[src/rtl/cm_notify_tx_pkg.sv]
// Shared widths, frame TYPE codes and FSM encodings for the CM notification
// transmitter.
package cm_notify_tx_pkg;

  localparam int UART_DATA_WIDTH           = 8;
  localparam int CONFIG_NOTIFICATION_WIDTH = 4;
  localparam int CONFIG_ERROR_WIDTH        = 4;
  localparam int VGA_NOTIFICATION_WIDTH    = 4;
  localparam int SEQ_WIDTH                 = 6;

  typedef enum logic [1:0] {
    TYPE_CFG = 2'b01,
    TYPE_ERR = 2'b10,
    TYPE_VGA = 2'b11
  } frame_type_e;

  typedef enum logic [1:0] {
    ST_IDLE = 2'd0,
    ST_HDR  = 2'd1,
    ST_PAY  = 2'd2
  } tx_state_e;

endpackage

[src/rtl/cm_notify_tx_if.sv]
// Byte-push link between the notification transmitter and the UART TX FIFO.
interface cm_notify_tx_if #(
    parameter int DW = 8
);
    logic          Full;
    logic [DW-1:0] TXD_Data;
    logic          Write_En;

    modport master (input Full, output TXD_Data, output Write_En);
    modport slave  (output Full, input TXD_Data, input Write_En);
endinterface

[src/rtl/cm_event_latch.sv]
// One pending slot: holds an event code until the arbiter consumes it and
// flags events that arrive while the slot is already occupied.
module cm_event_latch #(
    parameter int W = 4
) (
    input  logic         clk,
    input  logic         rst_n,
    input  logic         valid,
    input  logic [W-1:0] code_in,
    input  logic         consume,
    output logic         flag,
    output logic [W-1:0] code,
    output logic         overflow
);
    logic         flag_q, flag_d;
    logic [W-1:0] code_q, code_d;
    logic         ovf_q, ovf_d;

    always_comb begin
        flag_d = flag_q & ~consume;
        code_d = code_q;
        ovf_d  = 1'b0;
        // A slot being drained this cycle has room for the incoming event.
        if (valid) begin
            if (!flag_q || consume) begin
                flag_d = 1'b1;
                code_d = code_in;
            end else begin
                ovf_d = 1'b1;
            end
        end
    end

    always_ff @(posedge clk or negedge rst_n) begin
        if (!rst_n) begin
            flag_q <= 1'b0;
            code_q <= '0;
            ovf_q  <= 1'b0;
        end else begin
            flag_q <= flag_d;
            code_q <= code_d;
            ovf_q  <= ovf_d;
        end
    end

    assign flag     = flag_q;
    assign code     = code_q;
    assign overflow = ovf_q;
endmodule

[src/rtl/cm_notify_tx.sv]
// Arbitrates CM error/config/VGA events and serialises each into a
// header+payload byte pair pushed into the UART TX FIFO.
module cm_notify_tx
  import cm_notify_tx_pkg::*;
#(
    parameter int UART_DATA_WIDTH           = cm_notify_tx_pkg::UART_DATA_WIDTH,
    parameter int CONFIG_NOTIFICATION_WIDTH = cm_notify_tx_pkg::CONFIG_NOTIFICATION_WIDTH,
    parameter int CONFIG_ERROR_WIDTH        = cm_notify_tx_pkg::CONFIG_ERROR_WIDTH,
    parameter int VGA_NOTIFICATION_WIDTH    = cm_notify_tx_pkg::VGA_NOTIFICATION_WIDTH
) (
    input  logic                                 clk,
    input  logic                                 rst_n,
    input  logic [CONFIG_NOTIFICATION_WIDTH-1:0] Config_Notification,
    input  logic                                 Config_Notification_Valid,
    input  logic [CONFIG_ERROR_WIDTH-1:0]        Config_Error,
    input  logic                                 Error_Valid,
    input  logic [VGA_NOTIFICATION_WIDTH-1:0]    VGA_Notification,
    input  logic                                 VGA_Notification_Valid,
    cm_notify_tx_if.master                       fifo,
    output logic                                 Overflow,
    output logic                                 Busy
);
    logic                                 err_flag, cfg_flag, vga_flag;
    logic [CONFIG_ERROR_WIDTH-1:0]        err_code;
    logic [CONFIG_NOTIFICATION_WIDTH-1:0] cfg_code;
    logic [VGA_NOTIFICATION_WIDTH-1:0]    vga_code;
    logic                                 err_ovf, cfg_ovf, vga_ovf;
    logic                                 err_cons, cfg_cons, vga_cons;

    cm_event_latch #(.W(CONFIG_ERROR_WIDTH)) u_err (
        .clk(clk), .rst_n(rst_n), .valid(Error_Valid), .code_in(Config_Error),
        .consume(err_cons), .flag(err_flag), .code(err_code), .overflow(err_ovf));
    cm_event_latch #(.W(CONFIG_NOTIFICATION_WIDTH)) u_cfg (
        .clk(clk), .rst_n(rst_n), .valid(Config_Notification_Valid),
        .code_in(Config_Notification), .consume(cfg_cons), .flag(cfg_flag),
        .code(cfg_code), .overflow(cfg_ovf));
    cm_event_latch #(.W(VGA_NOTIFICATION_WIDTH)) u_vga (
        .clk(clk), .rst_n(rst_n), .valid(VGA_Notification_Valid),
        .code_in(VGA_Notification), .consume(vga_cons), .flag(vga_flag),
        .code(vga_code), .overflow(vga_ovf));

    tx_state_e                  state_q, state_d;
    logic [SEQ_WIDTH-1:0]       seq_q, seq_d;
    logic [UART_DATA_WIDTH-1:0] txd_q, txd_d;
    logic [UART_DATA_WIDTH-1:0] fcode_q, fcode_d;
    logic                       busy_q, busy_d;
    frame_type_e                win_type;
    logic [UART_DATA_WIDTH-1:0] win_code;

    // Fixed priority: error, then config notification, then VGA.
    always_comb begin
        win_type = TYPE_VGA;
        win_code = UART_DATA_WIDTH'(vga_code);
        if (err_flag) begin
            win_type = TYPE_ERR;
            win_code = UART_DATA_WIDTH'(err_code);
        end else if (cfg_flag) begin
            win_type = TYPE_CFG;
            win_code = UART_DATA_WIDTH'(cfg_code);
        end
    end

    always_comb begin
        state_d       = state_q;
        seq_d         = seq_q;
        txd_d         = txd_q;
        fcode_d       = fcode_q;
        err_cons      = 1'b0;
        cfg_cons      = 1'b0;
        vga_cons      = 1'b0;
        fifo.Write_En = 1'b0;
        case (state_q)
            ST_IDLE: begin
                if (err_flag || cfg_flag || vga_flag) begin
                    err_cons = err_flag;
                    cfg_cons = !err_flag && cfg_flag;
                    vga_cons = !err_flag && !cfg_flag;
                    txd_d    = {win_type, seq_q};
                    fcode_d  = win_code;
                    state_d  = ST_HDR;
                end
            end
            ST_HDR: begin
                if (!fifo.Full) begin
                    fifo.Write_En = 1'b1;
                    txd_d         = fcode_q;
                    state_d       = ST_PAY;
                end
            end
            ST_PAY: begin
                if (!fifo.Full) begin
                    fifo.Write_En = 1'b1;
                    seq_d         = seq_q + 1'b1;
                    state_d       = ST_IDLE;
                end
            end
            default: state_d = ST_IDLE;
        endcase
        busy_d = (state_q != ST_IDLE) || err_flag || cfg_flag || vga_flag;
    end

    always_ff @(posedge clk or negedge rst_n) begin
        if (!rst_n) begin
            state_q <= ST_IDLE;
            seq_q   <= '0;
            txd_q   <= '0;
            fcode_q <= '0;
            busy_q  <= 1'b0;
        end else begin
            state_q <= state_d;
            seq_q   <= seq_d;
            txd_q   <= txd_d;
            fcode_q <= fcode_d;
            busy_q  <= busy_d;
        end
    end

    assign fifo.TXD_Data = txd_q;
    assign Overflow      = err_ovf | cfg_ovf | vga_ovf;
    assign Busy          = busy_q;
endmodule

[src/flat_wrapper.sv]
// flat-port wrapper written by rule: the top's interface ports become plain ports
module cm_notify_tx_flat import cm_notify_tx_pkg::*;
#(
    parameter int UART_DATA_WIDTH           = cm_notify_tx_pkg::UART_DATA_WIDTH,
    parameter int CONFIG_NOTIFICATION_WIDTH = cm_notify_tx_pkg::CONFIG_NOTIFICATION_WIDTH,
    parameter int CONFIG_ERROR_WIDTH        = cm_notify_tx_pkg::CONFIG_ERROR_WIDTH,
    parameter int VGA_NOTIFICATION_WIDTH    = cm_notify_tx_pkg::VGA_NOTIFICATION_WIDTH
)
  (clk, rst_n, Config_Notification, Config_Notification_Valid, Config_Error, Error_Valid, VGA_Notification, VGA_Notification_Valid, Overflow, Busy, fifo_Full, fifo_TXD_Data, fifo_Write_En);
  cm_notify_tx_if fifo_i ();
  input  logic clk;
  input  logic rst_n;
  input  logic [CONFIG_NOTIFICATION_WIDTH-1:0] Config_Notification;
  input  logic Config_Notification_Valid;
  input  logic [CONFIG_ERROR_WIDTH-1:0] Config_Error;
  input  logic Error_Valid;
  input  logic [VGA_NOTIFICATION_WIDTH-1:0] VGA_Notification;
  input  logic VGA_Notification_Valid;
  output logic Overflow;
  output logic Busy;
  input wire logic [$bits(fifo_i.Full)-1:0] fifo_Full;
  output wire logic [$bits(fifo_i.TXD_Data)-1:0] fifo_TXD_Data;
  output wire logic [$bits(fifo_i.Write_En)-1:0] fifo_Write_En;
  assign fifo_i.Full = fifo_Full;
  assign fifo_TXD_Data = fifo_i.TXD_Data;
  assign fifo_Write_En = fifo_i.Write_En;
  cm_notify_tx #(.UART_DATA_WIDTH(UART_DATA_WIDTH), .CONFIG_NOTIFICATION_WIDTH(CONFIG_NOTIFICATION_WIDTH), .CONFIG_ERROR_WIDTH(CONFIG_ERROR_WIDTH), .VGA_NOTIFICATION_WIDTH(VGA_NOTIFICATION_WIDTH)) u_core (.clk(clk), .rst_n(rst_n), .Config_Notification(Config_Notification), .Config_Notification_Valid(Config_Notification_Valid), .Config_Error(Config_Error), .Error_Valid(Error_Valid), .VGA_Notification(VGA_Notification), .VGA_Notification_Valid(VGA_Notification_Valid), .fifo(fifo_i), .Overflow(Overflow), .Busy(Busy));
endmodule
[config.mk]
export PLATFORM = asap7
export DESIGN_NAME = cm_notify_tx_flat
export DESIGN_NICKNAME = d
export VERILOG_FILES = /design/src/rtl/cm_notify_tx_pkg.sv /design/src/rtl/cm_notify_tx_if.sv /design/src/rtl/cm_event_latch.sv /design/src/rtl/cm_notify_tx.sv /design/src/flat_wrapper.sv
export SDC_FILE = /design/constraint.sdc
export NUM_CORES = 1
export LEC_CHECK = 0
export BUFFER_PORTS_ARGS = -buffer_cell BUFx3_ASAP7_75t_R
export CAP_MARGIN = 20
export CORE_ASPECT_RATIO = 1.1
export CORE_MARGIN = 1
export CORE_UTILIZATION = 50
export CORNER = TC
export CTS_BUF_LIST = BUFx4_ASAP7_75t_R BUFx8_ASAP7_75t_R
export CTS_CLUSTER_DIAMETER = 10
export DETAILED_ROUTE_END_ITERATION = 16
export GPL_TIMING_DRIVEN = 0
export HOLD_SLACK_MARGIN = 2.0
export PLACE_DENSITY = 0.72
export SYNTH_ARGS = -nofsm -noshare
export SYNTH_HDL_FRONTEND = slang
export SYNTH_SLANG_ARGS = --single-unit
[constraint.sdc]
# times in ps, capacitances in fF
create_clock -name clk -period 273 [get_ports clk]
set_input_delay 40.95 -clock clk [delete_from_list [all_inputs] [get_ports clk]]
set_output_delay 40.95 -clock clk [all_outputs]
set_load 1 [all_outputs]
==> results by group, run 1 <==
Min path
  – Hold Path Class: in -> reg
  – Hold Path End: u_core.u_vga.overflow
  – HP Start: VGA_Notification_Valid
  – Hold path cells: 2

Finish
  – # fillers: 275
  – ANT cells: 0
  – Final nets: 272
  – Footprint of the multi-input gates: 10.66 um2
  – Register area: 14.78 um2
  – Layout cell share with drive strength beyond 1: 39.22%
  – Syn-to-layout area delta: 30.32%

Timing
  – Max frequency: 3756 MHz
  – Clock Skew: 2.858 ps
  – Slew Limit Headroom: 61.66%
  – Final Max Tran Viols: 0
  – Unrepaired setup endpoints after global routing: false
  – Final setup viols: 0
  – Worst-margin pin slew: 122.7 ps
  – Fin crit share: 97.52%
  – Tmin final: 266.2 ps
  – Fin Setup TNS: 0 ps
  – Final hold vios: 0

Logic synthesis
  – Yosys top cell area share: 55.20%
  – Prevailing post-synth register cell: DFFASRHQNx1
  – Sequential fraction of the synthesis area: 55.20%
  – Syn Area/Cell: 0.1623 um2
  – Mapped Cells: 165
  – Area leader, netlist: DFFASRHQNx1
  – Syn Std Cell Area: 26.78 um2
  – Most frequent cell after synthesis: DFFASRHQNx1
  – Fraction of registers with async set/reset: 100.0%
  – Top cells by area, synth: DFFASRHQNx1 (55%), AO21x1 (6.5%), NOR2x1 (3.6%)
  – Seq cells post-synth: 39
  – Top post-synthesis cells by count: DFFASRHQNx1 (39), AO21x1 (20), INVx1 (15)
  – YS warnings: 1
  – Cell variety after synth: 26

Detailed routing
  – Vias: 1741
  – Routed length per instance: 1.357 um
  – Vias per std cell: 5.598
  – DRT Pass-1 Iters: 3
  – Final wirelength: 422 um
  – Routed wl M4: 34 um
  – Routed Antenna Nets: 0
  – Drt drc: 0
  – M3 Routed Length: 220 um
  – Routed length on M2: 153 um
  – DRT iter0 DRCs: 38

Floorplan
  – Die height: 9.676 um
  – DIE WIDTH: 8.978 um
  – Initial Utilization: 51.25%
  – Core Area: 52.25 um2
  – # rows: 28
  – Die area: 86.87 um2
  – Ports: 29

Clocking
  – TritonCTS buffer count: 5
  – Clock slew at reported path FFs: 22 ps
  – Clk sinks: 39
  – Clock H-tree levels: 2
  – CTS Buffer Depth: 2
  – Skew-Pair Late Insertion Delay: 55 ps
  – CTS tree: done
  – CTS root buf: BUFx4

Critical path
  – Critical Path AT: 225 ps
  – Max stage delay on crit path: 61 ps
  – Critical path required time: 232 ps
  – Endpoint class of the critical path: output pin
  – CP max FO: 9
  – Setup CP Type: reg -> out
  – Worst R2R Path Depth: 5
  – CP startpoint kind: flop
  – R2r endpoint: u_core.seq_q[5]
  – R2r startpoint: u_core.state_q[0]
  – Slowest CP cell: DFFASRHQNx1
  – Crit path cell chain: BUFx6f -> INVx6 -> NAND2x2 -> INVx2 -> OA21x2 -> BUFx3
  – R2r setup slk: 21 ps

Job
  – Max-Cap Viols: 0

Power and ir drop
  – Max rail drop VDD: 5.347 mV
  – Leak pwr: 22.96 nW
  – Tot Pwr: 0.8334 mW
  – P per Cell Area: 23880 mW/mm2

GRT
  – Grt ovf: 0
  – Vias in the first global route: 1633
  – First-pass GRT wire length: 699 um
  – GRT Total Usage: 6.439%
  – Largest net degree at the start of global routing: 40

Placed design
  – Placer Congestion: 0.5481
  – Detailed placer's ending HPWL: 310.3 um
  – Port Buf Inserts: 28

Run status
  – Outcome: completed
layer usage:
layer  share of wire (%)  global-route usage (%)
M7                     0                       0
M3                    52                   12.77
M2                    36                   13.91
M5                   3.1                   2.052
M4                   8.1                   2.852
M6                     0                       0
what timing repair did:
action                                  in CTS  in global routing
setup buffers                                3                  4
pin swaps                                    0                  4
hold buffers                                 3                  7
endpoints found under the setup margin       1                  2
endpoints found under the hold margin       21                  8
resized for setup                            5                  0
worst max-delay path by stage:
stage / slack, ps / cells past startpoint / end / start
after global placement: 14 / 4 / u_core.seq_q[5] / u_core.state_q[1]
after global routing: 0.3 / 6 / fifo_Write_En / u_core.state_q[0]
after floorplan: 28 / 4 / u_core.seq_q[5] / u_core.state_q[1]
after CTS: 3 / 6 / fifo_Write_En / u_core.state_q[0]
final: 7 / 6 / fifo_Write_En / u_core.state_q[0]
after detailed placement: 18 / 4 / u_core.seq_q[5] / u_core.state_q[1]
per-stage QoR:
| stage | worst slack [ps] | instance area (um2) | utilization (%) | hold slack [ps] | instances |
|---|---|---|---|---|---|
| after global placement | 13.66 | 32.53 | 62.25 | 57.54 | 287 |
| final | 6.764 | 34.90 | 66.80 | 4.717 | 311 |
| after CTS | 3.498 | 34.13 | 65.32 | 2.065 | 301 |
| after detailed placement | 17.89 | 32.53 | 62.25 | 57.77 | 287 |
| after floorplan | 27.84 | 28.45 | - | 19.79 | 203 |
| after global routing | 0.3274 | 34.90 | 66.80 | 2.899 | 311 |
worst max-delay path: cells and delay by family (launching register included):
family | cells | cell delay (ps)
flip-flops | 1 | 61
AO/OA/AOI/OAI | 1 | 24
AND/OR/NAND/NOR | 1 | 18
buffers and inverters | 4 | 66
area by class of cell:
| class | count | area share, % |
|---|---|---|
| repair buffers | 44 | 10.61 |
| inverters | 16 | 2.297 |
| tie cells | 39 | 4.887 |
| multi-input cells | 102 | 30.53 |
| flip-flops and latches | 39 | 42.36 |
| clock buffers | 8 | 2.757 |
| well taps | 56 | 4.678 |
| plain buffers | 7 | 1.880 |
placed cells by master (no fill, tap or decap), drive strengths merged, types with 5 or more instances in the layout:
| cell type | count |
|---|---|
| INV | 16 |
| AOI211 | 5 |
| TIEHI | 39 |
| OR2 | 7 |
| BUF | 59 |
| NOR2 | 11 |
| AND3 | 10 |
| OA21 | 7 |
| AO21 | 20 |
| AND2 | 9 |
| NAND2 | 7 |
| DFFASRHQN | 39 |
sequential cells by signal (all words and copies together) (netlist names):
register and count:
u_core.Busy 1, u_core.fcode_q 4, u_core.fifo.TXD_Data 8, u_core.seq_q 6, u_core.state_q 2, u_core.u_cfg.code 4, u_core.u_cfg.flag 1, u_core.u_cfg.overflow 1
u_core.u_err.code 4, u_core.u_err.flag 1, u_core.u_err.overflow 1, u_core.u_vga.code 4, u_core.u_vga.flag 1, u_core.u_vga.overflow 1
cell families after synthesis:
kind of cell              after synthesis  synth area share [%]
DFF                                    39                 55.20
other                                   1                0.1633
and+or+nand+nor                        50                 16.88
AOI/OAI and AO/OA                      47                 19.71
xor gates and xnor gates                5                 2.994
buffers and inverters                  23                 5.063
power breakdown:
| part | leakage [nW] | switching (mW) | internal, mW | total, mW |
|---|---|---|---|---|
| clock | 1.19 | 0.0522 | 0.0639 | 0.116 |
| sequential | 7.01 | 0.0554 | 0.279 | 0.334 |
| combinational | 14.8 | 0.175 | 0.208 | 0.383 |
(Power assumes the default switching activity.)
==> run 2: changes to the inputs <==
CORE_ASPECT_RATIO = 0.6   (was 1.1)
==> run 2 against run 1 <==
Compared with the run above:
- flip-flop and latch count stayed put
- global-route usage is 0.65 points higher
- non-clock buffer count is 7 higher
- via count is 5.5% higher
- sequential power hardly changed
- worst hold slack worse by 0.18 ps
- highest routed layer unchanged
- critical path type unchanged
- power is 2.2% higher
- critical endpoint unchanged
==> results by group, run 2 (synthesis results as in run 1) <==
Run status
  – Outcome: completed

Timing
  – Slew Limit Headroom: 60.66% (-1.0 points)
  – Final Max Tran Viols: 0 (unchanged)
  – Worst-margin pin slew: 125.9 ps (+3.186 ps)
  – Final hold vios: 0 (unchanged)
  – Fin crit share: 97.49% (about the same)
  – Final hold slack: 4.539 ps (-0.1784 ps)
  – Max frequency: 3757 MHz (about the same)
  – Final setup viols: 0 (unchanged)
  – Clock Skew: 4.902 ps (+2.044 ps)
  – Tmin final: 266.2 ps (-0.07973 ps)

Detailed routing
  – M3 Routed Length: 226 um (+2.7%)
  – DRT iter0 DRCs: 42 (+11%)
  – Drt drc: 0 (unchanged)
  – Routed length on M2: 198 um (+29%)
  – Routed Antenna Nets: 0 (unchanged)
  – Vias per std cell: 6.083 (+8.7%)
  – Final wirelength: 482 um (+14%)
  – Routed length per instance: 1.596 um (+18%)
  – Vias: 1837 (+5.5%)
  – Highest metal used: M5
  – DRT Pass-1 Iters: 3 (unchanged)
  – Routed wl M4: 42 um (+24%)

Placed design
  – Placer Congestion: 0.5258 (-4.1%)
  – Port Buf Inserts: 28 (unchanged)
  – Placed cells: 271 (-5.6%)
  – Placed Area: 32.06 um2 (-1.4%)
  – Detailed placer's ending HPWL: 349.8 um (+13%)

Clocking
  – Clk sinks: 39 (unchanged)
  – CTS Buffer Depth: 2 (unchanged)
  – Skew-Pair Late Insertion Delay: 58 ps (+3 ps)
  – TritonCTS buffer count: 5 (unchanged)
  – CTS root buf: BUFx4
  – Clock slew at reported path FFs: 22 ps (about the same)
  – CTS tree: done
  – Clock H-tree levels: 2 (unchanged)

Critical path
  – R2r startpoint: u_core.state_q[0]
  – Crit path cell chain: BUFx6f -> NAND2x2 -> INVx2 -> OA21x2 -> BUFx3
  – Max stage delay on crit path: 69 ps (+8 ps)
  – CP startpoint kind: flop
  – Setup CP Type: reg -> out
  – Endpoint class of the critical path: output pin
  – CP startpoint: u_core.state_q[1]
  – Critical path required time: 232 ps (about the same)
  – Slowest CP cell: DFFASRHQNx1
  – Critical Path AT: 225 ps (about the same)
  – CP max FO: 5 (-4)

GRT
  – Grt ovf: 0 (unchanged)
  – First-pass GRT wire length: 784 um (+12%)
  – Largest net degree at the start of global routing: 40 (unchanged)
  – Vias in the first global route: 1703 (+4.3%)
  – GRT Total Usage: 7.090% (+0.65 points)

Power and ir drop
  – P per Cell Area: 24350 mW/mm2 (+2.0%)
  – Tot Pwr: 0.8516 mW (+2.2%)
  – Leak pwr: 23.43 nW (+2.1%)
  – Max rail drop VDD: 10.54 mV (+97%)

Finish
  – Fin cells: 302 (-2.9%)
  – Design Area, Final: 34.98 um2 (+0.21%)
  – Final nets: 279 (+2.6%)
  – Syn-to-layout area delta: 30.60%
  – Layout cell share with drive strength beyond 1: 40.84% (+1.6 points)
  – ANT cells: 0 (unchanged)
  – Most frequent cells in the layout: DFFASRHQNx1 (39), TIEHIx1 (39), BUFx3 (36)
  – Fin util: 68.94% (+2.1 points)
  – Max reg flops: 8 (unchanged)
  – # fillers: 285 (+3.6%)

Min path
  – HP Start: VGA_Notification_Valid
  – Hold Path Class: in -> reg

Floorplan
  – Core Area: 50.74 um2 (-2.9%)
  – Die area: 87.79 um2 (+1.1%)
  – Ports: 29 (unchanged)
  – DIE WIDTH: 11.45 um (+28%)
  – # rows: 20 (-29%)
  – Initial Utilization: 52.79% (+1.5 points)
  – Die height: 7.669 um (-21%)

Job
  – Max-Cap Viols: 0 (unchanged)
## run 2: final timing paths
kind                                           endpoint  slack (ps)  cells after the start
worst max-delay path                      fifo_Write_En           7                      5
worst min-delay path              u_core.u_vga.overflow           5                      2
worst max register to register          u_core.seq_q[5]          17                      5
worst min register to register  u_core.fifo.TXD_Data[7]          57                      1
max in group asynchronous         u_core.u_err.overflow         227                      2
min in group asynchronous          u_core.u_cfg.code[1]           5                      2
## run 2: report_power, final
| part | internal [mW] | switching, mW | leakage [nW] |
|---|---|---|---|
| Clock | 0.0593 | 0.0567 | 1.18 |
| Sequential | 0.279 | 0.0582 | 7.01 |
| Combinational | 0.216 | 0.182 | 15.2 |
## run 2: per-layer routing
layer | vias up | global-route usage (%)
M1 | 705 | -
M5 | 0 | 2.802
M2 | 1021 | 16.01
M4 | 21 | 3.366
M7 | - | 0
M3 | 90 | 12.98
M6 | 0 | 0
## run 2: through the flow
| stage | TNS, ps | setup WS, ps |
|---|---|---|
| after floorplan | 0 | 27.84 |
| after global placement | 0 | 14.89 |
| after detailed placement | 0 | 13.03 |
| after CTS | 0 | 2.617 |
| after global routing | -0.8503 | -0.8503 |
| final | 0 | 6.844 |
## run 2: final cells by class
type	count	area (um2)	share of cell area, %
plain buffers	7	0.6561	1.876
clock buffers	7	0.8602	2.459
clock inverters	1	0.08748	0.2501
inverters	16	0.8165	2.334
multi-input cells	102	10.66	30.47
flip-flops and latches	39	14.78	42.27
well taps	40	1.166	3.335
tie cells	39	1.706	4.877
repair buffers	51	4.243	12.13
## run 2: what timing repair did
action	in CTS	in global routing
setup buffers	2	6
setup endpoints to repair	1	1
pin swaps	0	1
hold endpoints to repair	37	5
resized for setup	5	1
hold buffers	10	5
## run 2: worst max-delay path: cells and delay by family, from the launching register on
| family | cells | cell delay, ps |
|---|---|---|
| compound gates | 1 | 24 |
| simple gates | 1 | 18 |
| flops | 1 | 69 |
| buf+inv | 3 | 57 |
==> run 3: changes to the inputs <==
ABC_AREA = 1   (was not set)
==> run 3 against run 2 <==
Compared with the run above:
- first-iteration DRC count fell by 26%
- final cell count rose by 6.6%
- combinational power rose by 7.3%
- via count rose by 0.33%
- wire length fell by 3.7%
==> results by group, run 3 <==
Critical path
  – Max stage delay on crit path: 72 ps (+4 ps)
  – CP max FO: 6 (+1)
  – Crit path cell chain: INVx4 -> NAND2x2 -> INVx4 -> NAND2x2 -> NAND2x1 -> BUFx3
  – Worst R2R Path Depth: 6 (+1)
  – R2r setup slk: 16 ps (about the same)
  – Endpoint class of the critical path: output pin
  – R2r endpoint: u_core.u_vga.code[1]
  – Slowest CP cell: DFFASRHQNx1
  – Critical path required time: 232 ps (about the same)
  – CP startpoint: u_core.state_q[0]
  – Setup CP Type: reg -> out
  – Worst setup endpoint: fifo_Write_En
  – R2r startpoint: u_core.state_q[0]
  – Critical Path AT: 225 ps (about the same)
  – CP startpoint kind: flop

Timing
  – Worst-margin pin slew: 120.6 ps (-5.276 ps)
  – Final Max Tran Viols: 0 (unchanged)
  – Slew Limit Headroom: 62.31% (+1.6 points)
  – Final setup viols: 0 (unchanged)
  – Fin crit share: 97.54% (about the same)
  – Final hold slack: 2.313 ps (-2.226 ps)
  – Final hold vios: 0 (unchanged)
  – Tmin final: 266.3 ps (+0.1395 ps)
  – Max frequency: 3755 MHz (about the same)
  – Clock Skew: 3.455 ps (-1.447 ps)

Finish
  – Syn-to-layout area delta: 24.90%
  – Design Area, Final: 36.20 um2 (+3.5%)
  – ANT cells: 0 (unchanged)
  – Most frequent cells in the layout: DFFASRHQNx1 (39), TIEHIx1 (39), BUFx3 (35)
  – Final nets: 299 (+7.2%)
  – Max reg flops: 8 (unchanged)
  – Layout cell share with drive strength beyond 1: 26.07% (-15 points)
  – Fin util: 65.32% (-3.6 points)

Power and ir drop
  – Leak pwr: 22.94 nW (-2.1%)
  – Max rail drop VDD: 9.174 mV (-13%)
  – P per Cell Area: 22870 mW/mm2 (-6.1%)
  – Tot Pwr: 0.8280 mW (-2.8%)

Detailed routing
  – Final wirelength: 464 um (-3.7%)
  – DRT iter0 DRCs: 31 (-26%)
  – Vias: 1843 (+0.33%)
  – Routed Antenna Nets: 0 (unchanged)
  – Routed length per instance: 1.441 um (-9.7%)
  – Drt drc: 0 (unchanged)
  – Vias per std cell: 5.724 (-5.9%)
  – DRT Pass-1 Iters: 2 (-1)

Floorplan
  – Core Area: 55.42 um2 (+9.2%)
  – Initial Utilization: 52.30% (-0.49 points)
  – # rows: 21 (+5.0%)
  – Ports: 29 (unchanged)
  – Die height: 7.897 um (+3.0%)
  – DIE WIDTH: 11.83 um (+3.3%)
  – Die area: 93.41 um2 (+6.4%)

Logic synthesis
  – Prevailing post-synth register cell: DFFASRHQNx1
  – Cell variety after synth: 22 (-15%)
  – Sequential fraction of the synthesis area: 51.01% (-4.2 points)
  – Most frequent cell after synthesis: DFFASRHQNx1
  – Area leader, netlist: DFFASRHQNx1
  – Yosys top cell area share: 51.01% (-4.2 points)
  – Seq cells post-synth: 39 (unchanged)
  – Syn Std Cell Area: 28.99 um2 (+8.2%)
  – Syn Area/Cell: 0.1510 um2 (-7.0%)
  – YS warnings: 1 (unchanged)
  – Fraction of registers with async set/reset: 100.0% (unchanged)
  – Mapped Cells: 192 (+16%)
  – Top cells by area, synth: DFFASRHQNx1 (51%), NAND2x1 (9.7%), OAI21x1 (7.2%)
  – Top post-synthesis cells by count: DFFASRHQNx1 (39), INVx1 (34), NAND2x1 (32)

Clocking
  – CTS tree: done
  – Clock slew at reported path FFs: 22 ps (about the same)
  – Clock H-tree levels: 2 (unchanged)
  – Skew-Pair Late Insertion Delay: 54 ps (-4 ps)
  – Clk sinks: 39 (unchanged)
  – CTS Buffer Depth: 2 (unchanged)
  – TritonCTS buffer count: 5 (unchanged)
  – CTS root buf: BUFx4

Min path
  – HP Start: VGA_Notification[1]
  – Hold Path Class: in -> reg

GRT
  – GRT Total Usage: 6.535% (-0.56 points)
  – Grt ovf: 0 (unchanged)
  – First-pass GRT wire length: 774 um (-1.3%)
  – Vias in the first global route: 1717 (+0.82%)
  – Largest net degree at the start of global routing: 40 (unchanged)

Placed design
  – Detailed placer's ending HPWL: 361.2 um (+3.3%)
  – Port Buf Inserts: 28 (unchanged)
  – Placer Congestion: 0.5047 (-4.0%)
  – Placed Area: 34.32 um2 (+7.0%)

Job
  – Max-Cap Viols: 0 (unchanged)

Run status
  – Outcome: completed
==> run 3: cell count changes after synthesis, moves of 7 or more <==
cell     delta
AND3x1      -9
AO21x1     -12
INVx1      +19
NAND2x1    +25
NAND3x1     +7
OAI21x1    +15
==> run 3: stage by stage <==
step	cells	setup slack, ps	setup TNS, ps
global placement	300	17.60	0
detailed placement	300	15.99	0
CTS	316	1.437	0
finish	322	6.704	0
global route	322	-0.6197	-0.6197
floorplan	230	34.90	0
==> run 3: power breakdown <==
part           switching, mW  total (mW)  internal (mW)
registers             0.0512       0.311          0.259
logic                  0.239       0.428          0.189
clock network         0.0492      0.0890         0.0398
==> run 3: cell type report <==
type / instances / area (um2)
clock buffers: 6 / 0.6124
fillers: 317 / 19.22
inverters: 37 / 1.720
plain buffers: 3 / 0.4082
multi-input cells: 112 / 12.03
tie cells: 39 / 1.706
flip-flops and latches: 39 / 14.78
well taps: 42 / 1.225
repair buffers: 44 / 3.718
==> run 3: cells by family (layout without fill, tap and decap cells) <==
logic type,after synthesis,count (layout),synth area share [%]
and+or+nand+nor,66,66,22.74
AOI/OAI and AO/OA,43,43,17.10
buffers and inverters,40,90,7.344
DFF,39,39,51.01
xor gates and xnor gates,3,3,1.660
other,1,39,0.1509
==> run 3: worst min path at each step <==
stage	end	slack, ps	cells after the start
3_3_place_gp	u_core.fifo.TXD_Data[5]	56	1
2_1_floorplan	u_core.Busy	20	0
6_report	u_core.u_vga.code[1]	2	3
5_1_grt	u_core.u_vga.code[1]	2	3
3_5_place_dp	u_core.fifo.TXD_Data[5]	57	1
4_1_cts	u_core.u_vga.code[1]	2	3
==> run 3: critical path: cells and delay by family (launching register included) <==
family	cells	cell delay [ps]
buffers and inverters	3	48
and+or+nand+nor	3	50
DFF	1	72
==> run 3: repair_timing <==
action / in CTS / in global routing
pin swaps: 1 / 1
hold buffers: 8 / 1
cloned: 0 / 0
setup buffers: 2 / 5
endpoints found under the hold margin: 21 / 1
endpoints found under the setup margin: 1 / 1
gates resized for setup: 0 / 0
==> run 3: per-layer routing <==
metal	share of wire (%)	vias to the layer above	routed length, um	GRT usage [%]
M6	0	0	0	0
M2	43	991	199	16.40
M1	-	733	-	-
M3	43	105	201	11.49
M7	0	-	0	0
M5	2.8	0	13	1.284
M4	11	14	49	3.126
